[src/rtl/dma_row_writer_if.sv]
// dma_row_writer_if: control, row-stream and RAM-port signals of the DMA row writer.
interface dma_row_writer_if #(
    parameter int ROW_SIZE   = 16,
    parameter int BLOCK_SIZE = 4,
    parameter int ADDR_WIDTH = 16,
    parameter int CNT_WIDTH  = 8
);
    logic                  start;
    logic [ADDR_WIDTH-1:0] base_addr;
    logic [CNT_WIDTH-1:0]  row_count;
    logic                  abort;
    logic [ROW_SIZE-1:0]   row_in;
    logic                  row_valid;
    logic                  row_ready;
    logic                  ram_enable;
    logic                  ram_write;
    logic [ADDR_WIDTH-1:0] ram_address;
    logic [BLOCK_SIZE-1:0] output_to_ram;
    logic                  busy;
    logic                  done;
    modport master (
        output start, base_addr, row_count, abort, row_in, row_valid,
        input  row_ready, ram_enable, ram_write, ram_address, output_to_ram, busy, done
    );
    modport slave (
        input  start, base_addr, row_count, abort, row_in, row_valid,
        output row_ready, ram_enable, ram_write, ram_address, output_to_ram, busy, done
    );
endinterface

[src/rtl/dma_row_writer.sv]
// dma_row_writer: writes row_count decompressed rows to RAM, one BLOCK_SIZE slice per cycle,
// LSB slice first, at consecutive addresses starting at base_addr.
module dma_row_writer #(
    parameter int ROW_SIZE   = 16,
    parameter int BLOCK_SIZE = 4,
    parameter int ADDR_WIDTH = 16,
    parameter int CNT_WIDTH  = 8
) (
    input logic              clk,
    input logic              rst_n,
    dma_row_writer_if.slave  bus
);
    localparam int BPR = ROW_SIZE / BLOCK_SIZE;
    localparam int BW  = BPR > 1 ? $clog2(BPR) : 1;

    typedef enum logic [1:0] {IDLE, WAIT_ROW, WRITE, DONE} state_t;

    state_t                state_q, state_d;
    logic [ADDR_WIDTH-1:0] addr_q, addr_d, ram_address_q, ram_address_d;
    logic [CNT_WIDTH-1:0]  rows_q, rows_d;
    logic [ROW_SIZE-1:0]   row_q, row_d;
    logic [BW-1:0]         blk_q, blk_d;
    logic [BLOCK_SIZE-1:0] output_to_ram_q, output_to_ram_d;
    logic                  row_ready_q, row_ready_d, ram_en_q, ram_en_d;
    logic                  busy_q, busy_d, done_q, done_d, beat;

    // blk_q indexes the beat currently on the RAM port; row_q holds the slices still to go
    always_comb begin
        state_d         = state_q;
        addr_d          = addr_q;
        rows_d          = rows_q;
        row_d           = row_q;
        blk_d           = blk_q;
        ram_address_d   = ram_address_q;
        output_to_ram_d = output_to_ram_q;
        done_d          = 1'b0;
        beat            = 1'b0;
        case (state_q)
            IDLE: if (bus.start) begin
                addr_d  = bus.base_addr;
                rows_d  = bus.row_count;
                state_d = bus.row_count != '0 ? WAIT_ROW : DONE;
            end
            WAIT_ROW: if (bus.abort) state_d = IDLE;
            else if (bus.row_valid && row_ready_q) begin
                blk_d           = '0;
                beat            = 1'b1;
                output_to_ram_d = bus.row_in[BLOCK_SIZE-1:0];
                row_d           = bus.row_in >> BLOCK_SIZE;
                state_d         = WRITE;
            end
            WRITE: if (bus.abort) state_d = IDLE;
            else if (blk_q == BW'(BPR - 1)) begin
                rows_d  = rows_q - 1'b1;
                state_d = rows_d != '0 ? WAIT_ROW : DONE;
            end else begin
                blk_d           = blk_q + 1'b1;
                beat            = 1'b1;
                output_to_ram_d = row_q[BLOCK_SIZE-1:0];
                row_d           = row_q >> BLOCK_SIZE;
            end
            DONE: begin
                state_d = IDLE;
                done_d  = 1'b1;
            end
            default: state_d = IDLE;
        endcase
        ram_en_d      = beat;
        ram_address_d = beat ? addr_q : ram_address_d;
        addr_d        = beat ? addr_q + 1'b1 : addr_d;
        row_ready_d   = state_d == WAIT_ROW;
        // busy stays up through the registered done pulse that follows the DONE state
        busy_d        = state_d != IDLE || done_d;
    end

    always_ff @(posedge clk or negedge rst_n) begin
        if (!rst_n) begin
            state_q         <= IDLE;
            addr_q          <= '0;
            rows_q          <= '0;
            row_q           <= '0;
            blk_q           <= '0;
            ram_address_q   <= '0;
            output_to_ram_q <= '0;
            row_ready_q     <= 1'b0;
            ram_en_q        <= 1'b0;
            busy_q          <= 1'b0;
            done_q          <= 1'b0;
        end else begin
            state_q         <= state_d;
            addr_q          <= addr_d;
            rows_q          <= rows_d;
            row_q           <= row_d;
            blk_q           <= blk_d;
            ram_address_q   <= ram_address_d;
            output_to_ram_q <= output_to_ram_d;
            row_ready_q     <= row_ready_d;
            ram_en_q        <= ram_en_d;
            busy_q          <= busy_d;
            done_q          <= done_d;
        end
    end

    assign bus.row_ready     = row_ready_q;
    assign bus.ram_enable    = ram_en_q;
    assign bus.ram_write     = ram_en_q;
    assign bus.ram_address   = ram_address_q;
    assign bus.output_to_ram = output_to_ram_q;
    assign bus.busy          = busy_q;
    assign bus.done          = done_q;
endmodule

[src/flat_wrapper.sv]
// flat-port wrapper written by rule: the top's interface ports become plain ports
module dma_row_writer_flat 
#(
    parameter int ROW_SIZE   = 16,
    parameter int BLOCK_SIZE = 4,
    parameter int ADDR_WIDTH = 16,
    parameter int CNT_WIDTH  = 8
)
  (clk, rst_n, bus_start, bus_base_addr, bus_row_count, bus_abort, bus_row_in, bus_row_valid, bus_row_ready, bus_ram_enable, bus_ram_write, bus_ram_address, bus_output_to_ram, bus_busy, bus_done);
  dma_row_writer_if #(.ROW_SIZE(ROW_SIZE), .BLOCK_SIZE(BLOCK_SIZE), .ADDR_WIDTH(ADDR_WIDTH), .CNT_WIDTH(CNT_WIDTH)) bus_i ();
  input logic clk;
  input logic rst_n;
  input wire logic [$bits(bus_i.start)-1:0] bus_start;
  input wire logic [$bits(bus_i.base_addr)-1:0] bus_base_addr;
  input wire logic [$bits(bus_i.row_count)-1:0] bus_row_count;
  input wire logic [$bits(bus_i.abort)-1:0] bus_abort;
  input wire logic [$bits(bus_i.row_in)-1:0] bus_row_in;
  input wire logic [$bits(bus_i.row_valid)-1:0] bus_row_valid;
  output wire logic [$bits(bus_i.row_ready)-1:0] bus_row_ready;
  output wire logic [$bits(bus_i.ram_enable)-1:0] bus_ram_enable;
  output wire logic [$bits(bus_i.ram_write)-1:0] bus_ram_write;
  output wire logic [$bits(bus_i.ram_address)-1:0] bus_ram_address;
  output wire logic [$bits(bus_i.output_to_ram)-1:0] bus_output_to_ram;
  output wire logic [$bits(bus_i.busy)-1:0] bus_busy;
  output wire logic [$bits(bus_i.done)-1:0] bus_done;
  assign bus_i.start = bus_start;
  assign bus_i.base_addr = bus_base_addr;
  assign bus_i.row_count = bus_row_count;
  assign bus_i.abort = bus_abort;
  assign bus_i.row_in = bus_row_in;
  assign bus_i.row_valid = bus_row_valid;
  assign bus_row_ready = bus_i.row_ready;
  assign bus_ram_enable = bus_i.ram_enable;
  assign bus_ram_write = bus_i.ram_write;
  assign bus_ram_address = bus_i.ram_address;
  assign bus_output_to_ram = bus_i.output_to_ram;
  assign bus_busy = bus_i.busy;
  assign bus_done = bus_i.done;
  dma_row_writer #(.ROW_SIZE(ROW_SIZE), .BLOCK_SIZE(BLOCK_SIZE), .ADDR_WIDTH(ADDR_WIDTH), .CNT_WIDTH(CNT_WIDTH)) u_core (.clk(clk), .rst_n(rst_n), .bus(bus_i));
endmodule
[config.mk]
export PLATFORM = ihp-sg13g2
export DESIGN_NAME = dma_row_writer_flat
export DESIGN_NICKNAME = d
export VERILOG_FILES = /design/src/rtl/dma_row_writer_if.sv /design/src/rtl/dma_row_writer.sv /design/src/flat_wrapper.sv
export SDC_FILE = /design/constraint.sdc
export NUM_CORES = 1
export LEC_CHECK = 0
export BUFFER_PORTS_ARGS = -buffer_cell sg13g2_buf_2
export CELL_PAD_IN_SITES_DETAIL_PLACEMENT = 0
export CELL_PAD_IN_SITES_GLOBAL_PLACEMENT = 2
export CORE_UTILIZATION = 37
export DETAILED_ROUTE_END_ITERATION = 8
export GPL_TIMING_DRIVEN = 0
export PLACE_DENSITY = 0.92
export SLEW_MARGIN = 20
export SYNTH_ARGS = -nofsm -noshare
export SYNTH_HDL_FRONTEND = slang
export SYNTH_SLANG_ARGS = --single-unit
[constraint.sdc]
create_clock -name clk -period 1.42 [get_ports clk]
set_clock_uncertainty 0.1 [all_clocks]
set_input_delay 0 -clock clk [delete_from_list [all_inputs] [get_ports clk]]
set_output_delay 0 -clock clk [all_outputs]
set_load 0.01 [all_outputs]
# Word level (Yosys, flattened, before mapping)
# Index checks and enable logic that the tools add are counted.
dict set report word_totals {
  output_inout_bits 25
  ff_bits 68
  input_bits 45
}
dict set report classes {
  reduce_logical 13
  addsub 3
  mux 36
  n_eq_ne 11
}
# operator n
set ops {}
lappend ops {{2-to-1 mux 16 bit} 7}
lappend ops {{one-hot mux 16 bit (2 select lines)} 1}
lappend ops {{2-to-1 mux 8 bit} 3}
lappend ops {{2-to-1 mux 2 bit} 11}
lappend ops {{adder 16 x 1 -> 16 bit (second input constant)} 1}
lappend ops {{2-to-1 mux 4 bit} 4}
lappend ops {{one-hot mux 8 bit (2 select lines)} 1}
lappend ops {{nonzero test 8 bit} 2}
lappend ops {{nonzero test 2 bit} 5}
lappend ops {{!= test 2 bit (second input constant)} 4}
lappend ops {{one-hot mux 2 bit (4 select lines)} 1}
lappend ops {{one-hot mux 4 bit (2 select lines)} 1}
lappend ops {{subtractor 8 x 1 -> 8 bit (second input constant)} 1}
lappend ops {{equality test 2 bit (second input constant)} 3}
lappend ops {{2-to-1 mux 1 bit} 5}
lappend ops {{AND reduction 5 bit} 1}
lappend ops {{equality test 2 x 1 -> 1 bit (second input constant)} 2}
lappend ops {{!= test 2 x 1 -> 1 bit (second input constant)} 2}
lappend ops {{one-hot mux 2 bit (2 select lines)} 1}
lappend ops {{AND reduction 4 bit} 1}
lappend ops {{adder 2 x 1 -> 2 bit (second input constant)} 1}
lappend ops {{zero test 2 bit} 1}
lappend ops {{one-hot mux 1 bit (2 select lines)} 1}
lappend ops {{AND reduction 2 bit} 1}
lappend ops {{other kinds (2)} 2}

# Depth between registers and ports, before layout
dict set report depth {
  word_depth 8
  mapped_depth 9
}

# Least setup slack after synthesis
# Ideal clock, no wire load.
dict set report synth_path {
  path_type {flip-flop to flip-flop}
  startpoint {register u_core.state_q[1]}
  endpoint {register u_core.row_q[6]}
  period_less_slack_ns 1.240
  n_path_buf 1
  setup_time_ns 0.122
  path_stages_with_launch 7
  arrival_time_ns 1.019
  path_slack_ns 0.180
  required_time_ns 1.198
  path_cell_list {dfrbpq_1 nand2b_2 nor3_2 nor2_2 inv_4 buf_2 mux2_1}
}
dict set report synth_between {
  elab_chain_cells 3
  elab_cells_between_ends 9
  cone_classes {eq/ne: 6; mux: 1; reduce/logical: 2}
}
# item line_no
set synth_lines {}
lappend synth_lines {{start, declared} dma_row_writer.sv:18} ;# state_t state_q, state_d;
lappend synth_lines {{start signal, assigned} dma_row_writer.sv:90} ;# state_q <= state_d;
lappend synth_lines {{equality test 2 bit / equality test 2 x 1 -> 1 bit (equally long branches)} dma_row_writer.sv:38} ;# case (state_q)
lappend synth_lines {{!= test 2 bit (no source line) (tied with other cells)} n/a}
lappend synth_lines {{AND reduction 5 bit (no source line)} n/a}
lappend synth_lines {{end signal, assigned} dma_row_writer.sv:93} ;# row_q <= row_d;
lappend synth_lines {{end, declared} dma_row_writer.sv:21} ;# logic [ROW_SIZE-1:0] row_q, row_d;
# Several ways; a longest one is shown, not always the timed one.
# A chain may end at the register's enable or synchronous reset.

# Worst setup path after layout
dict set report layout_path {
  startpoint {register u_core.state_q[0]}
  endpoint {register u_core.addr_q[7]}
}
dict set report layout_between {
  elab_chain_cells 4
  elab_cells_between_ends 8
  cone_classes {eq/ne: 2; mux: 2; reduce/logical: 4}
}
# item line_no
set layout_lines {}
lappend layout_lines {{equality test 2 bit / equality test 2 x 1 -> 1 bit (equally long branches)} dma_row_writer.sv:38}
lappend layout_lines {{one-hot mux 1 bit (2 select lines)} dma_row_writer.sv:38}
lappend layout_lines {{nonzero test 2 bit (no source line)} n/a}
lappend layout_lines {{AND reduction 2 bit (no source line)} n/a}
lappend layout_lines {{end signal, assigned} dma_row_writer.sv:91} ;# addr_q <= addr_d;
lappend layout_lines {{end, declared} dma_row_writer.sv:19} ;# logic [ADDR_WIDTH-1:0] addr_q, addr_d, ram_address_q, ram_address_d;
# Several ways; a longest one is shown, not always the timed one.

==> results.md <==
* Leakage at 500 nW
* ANT cells at 0
* First-pass GRT wire length at 20,500 um
* Largest family of logic cells by synthesized area: simple AND/OR/NAND/NOR gates
* CP Data Arrival Time at 1490 ps
* Ratio of final minimum period to clock period at 98.8%
* Vias in the first global route at 3,170
* Share of post-route cells with drive strength above 1 at 23.8%
* Max-Slew Margin vs Limit at 87.7%
* Clock transition at path regs at 30 ps
* XOR/XNOR share of the synthesized area at 0%
* CTS tree: built
* Ports at 70
* Post-route cell area at 8150 sq um
* Via count at 2,917
* Metal3 WL at 5940 um
* Clk buf depth at 2
* CTS Root Buffer Type: buf_4
* Unrepaired setup endpoints after global routing: yes
* DR iter-0 viols at 187
* Core area at 15,100 sq um
* Commonest non-fill, non-tap cell in the layout: buf_2
* Placed cell count at 426
* Setup TNS at 0 ps
* Top area cells in the synthesized netlist: dfrbpq_1 54%, mux2_1 7.5%, o21ai_1 7.2%, nor2_1 3.5%, a221oi_1 3.0%
* Fin nets at 548
* DRC Markers at 0
* Worst setup EP type: flop
* Hold Vio Cnt, Final at 0
* Cell area after synthesis at 5800 sq um
* Final WL at 13,200 um
* Post-synth cell types at 30
* TAP cells at 0
* Status: complete, but fails checks
* WL Metal2 at 6890 um
* Hold Worst Slack at 120 ps
* Placer's final routability congestion estimate at 0.480
* Failing checks: max-fanout violations
* Design Power at 6.76 mW
* Commonest non-fill, non-tap cells in the layout: 75 x buf_2, 63 x dfrbpq_1, 46 x o21ai_1
* PwrDens at 829 nW/um^2
* Syn Nets at 377
* Area delta synth->final at 40.6%
* Max Slew Vio Count at 0
* Worst Slack Setup Final at 17.1 ps
* Worst EP required at 1510 ps
* Width of the die at 160 um
* Synth area leader: dfrbpq_1
* Synth warn at 1
* Synth Register Bits at 64
* WS Path Type: flop to flop
* Mapped Cells at 332
* CTS H-tree lvls at 4
* I/O Buffers at 68
* Detail Route Antenna Nets at 0
* Fin cells at 501
* Crit-path max FO at 8
* Worst skew pair latency at 330 ps
* WL/cell at 26.2 um
* Peak supply drop at 8.41 mV
* DP Wirelength at 9700 um
* Grt ovf at 0
* Final worst path period need at 1400 ps
* Final Util at 54.0%
* Compound-cell area share of the yosys netlist at 15.3%
* Fmax at 713 MHz
* Max-cap violations at 0
* Register area share after synthesis at 54.1%
* Die ar. at 25,700 sq um
* Slew @ Worst Pin at 309 ps
* Synth top area share at 54.1%
* Simple-gate share of the synthesized area at 17.4%
* Metal4 WL at 329 um
* Via/cell ratio at 5.82
* DP Worst Slack at -700 ps
* Cts bufs inserted at 17
* Fill cells at 841
* Largest net degree at the start of global routing at 17
* First-pass DRT Iterations at 4
* Die span in y at 160 um
* Placed inst area at 6600 sq um
* Hold WC Path Type: input port to flop
* Mux cell area share after synthesis at 7.51%
* Max-fanout violation count at 1
* Syn Area/Cell at 17.5 sq um
* Final setup viols at 0
* Starting Density at 38.4%
* Clock sink count at 64
* # rows at 32
* Initial antenna violation count at 0
* Total track usage at 7.08%
* CP Launch Type: flop
## per-layer routing
layer | GRT usage [%] | vias to the layer above | part of all wire [%]
Metal5 | 0 | - | 0
Metal4 | 0.300 | 0 | 2.5
Metal3 | 11.5 | 42 | 45
Metal2 | 17.2 | 1319 | 52
Metal1 | - | 1556 | -
## cell type report
cell class | count | area, sq um | area share (%)
flip-flops and latches | 64 | 3140 | 38.5
multi-input cells | 226 | 2360 | 28.9
repair buffers | 154 | 1900 | 23.4
clock buffers | 17 | 392 | 4.81
plain buffers | 16 | 214 | 2.63
inverters | 24 | 143 | 1.76
## critical path, stage by stage, from the launching register on
cell and delay, ps:
dfrbpq_2 200, buf_16 80, nand2b_1 100, buf_8 100, nor3_2 130, nor2_2 70, buf_8 100, inv_8 30
buf_16 60, buf_16 60, nand3_1 80, a221oi_1 140
## registers in the layout, summed over array words and instances, names as in the netlist
name and flops:
u_core.addr_q 16, u_core.blk_q 2, u_core.bus.busy 1, u_core.bus.done 1
u_core.bus.output_to_ram 4, u_core.bus.ram_address 16, u_core.bus.ram_enable 1, u_core.bus.row_ready 1
u_core.row_q 12, u_core.rows_q 8, u_core.state_q 2
## report_power, final
part           internal (mW)  total (mW)  switching, mW
clock                  0.846        1.33          0.480
combinational          0.842        1.60          0.759
sequential              3.50        3.83          0.332
total                   5.18        6.76           1.57
## worst paths after layout
path	startpoint	endpoint	slack, ps	cells past startpoint
min in group asynchronous	rst_n	u_core.bus.ram_address[9]$_DFFE_PN0P_	270	3
hold / removal	bus_row_in[13]	u_core.row_q[9]$_DFFE_PN0P_	120	4
hold reg to reg	u_core.bus.ram_address[1]$_DFFE_PN0P_	u_core.bus.ram_address[1]$_DFFE_PN0P_	180	2
setup / recovery	u_core.state_q[0]$_DFF_PN0_	u_core.addr_q[7]$_DFFE_PN0P_	20	11
max in group asynchronous	rst_n	u_core.bus.row_ready$_DFF_PN0_	380	5
setup reg to reg	u_core.state_q[0]$_DFF_PN0_	u_core.addr_q[7]$_DFFE_PN0P_	20	11
## kinds of logic after synthesis
kind of cell	Yosys count
AND/OR/NAND/NOR	115
AO/OA/AOI/OAI	87
flip-flops	64
buffers and inverters	42
multiplexers	24
## cell usage after synthesis
library cell	n
nand2b_1	3
buf_1	10
a221oi_1	12
or3_1	3
and3_2	1
a21oi_1	17
nor2_1	28
nor2_2	1
a21o_1	7
nand3b_1	2
and3_1	2
nor2b_1	7
mux2_1	24
and2_1	10
nor3_2	2
inv_1	23
inv_4	1
o21ai_1	46
nand2b_2	1
dfrbpq_1	64
buf_8	2
nand3_1	14
nor4_1	5
buf_2	3
a22oi_1	5
nand4_1	1
nor3_1	8
nand2_1	24
buf_4	3
or2_1	3
## what timing repair did
action / in CTS / in global routing
gates resized for setup: 35 / 13
setup endpoints to repair: 57 / 38
hold buffers: 45 / 0
endpoints found under the hold margin: 47 / 0
pin swaps: 5 / 7
setup buffers: 8 / 9
Power figures use the tool's default switching activity.
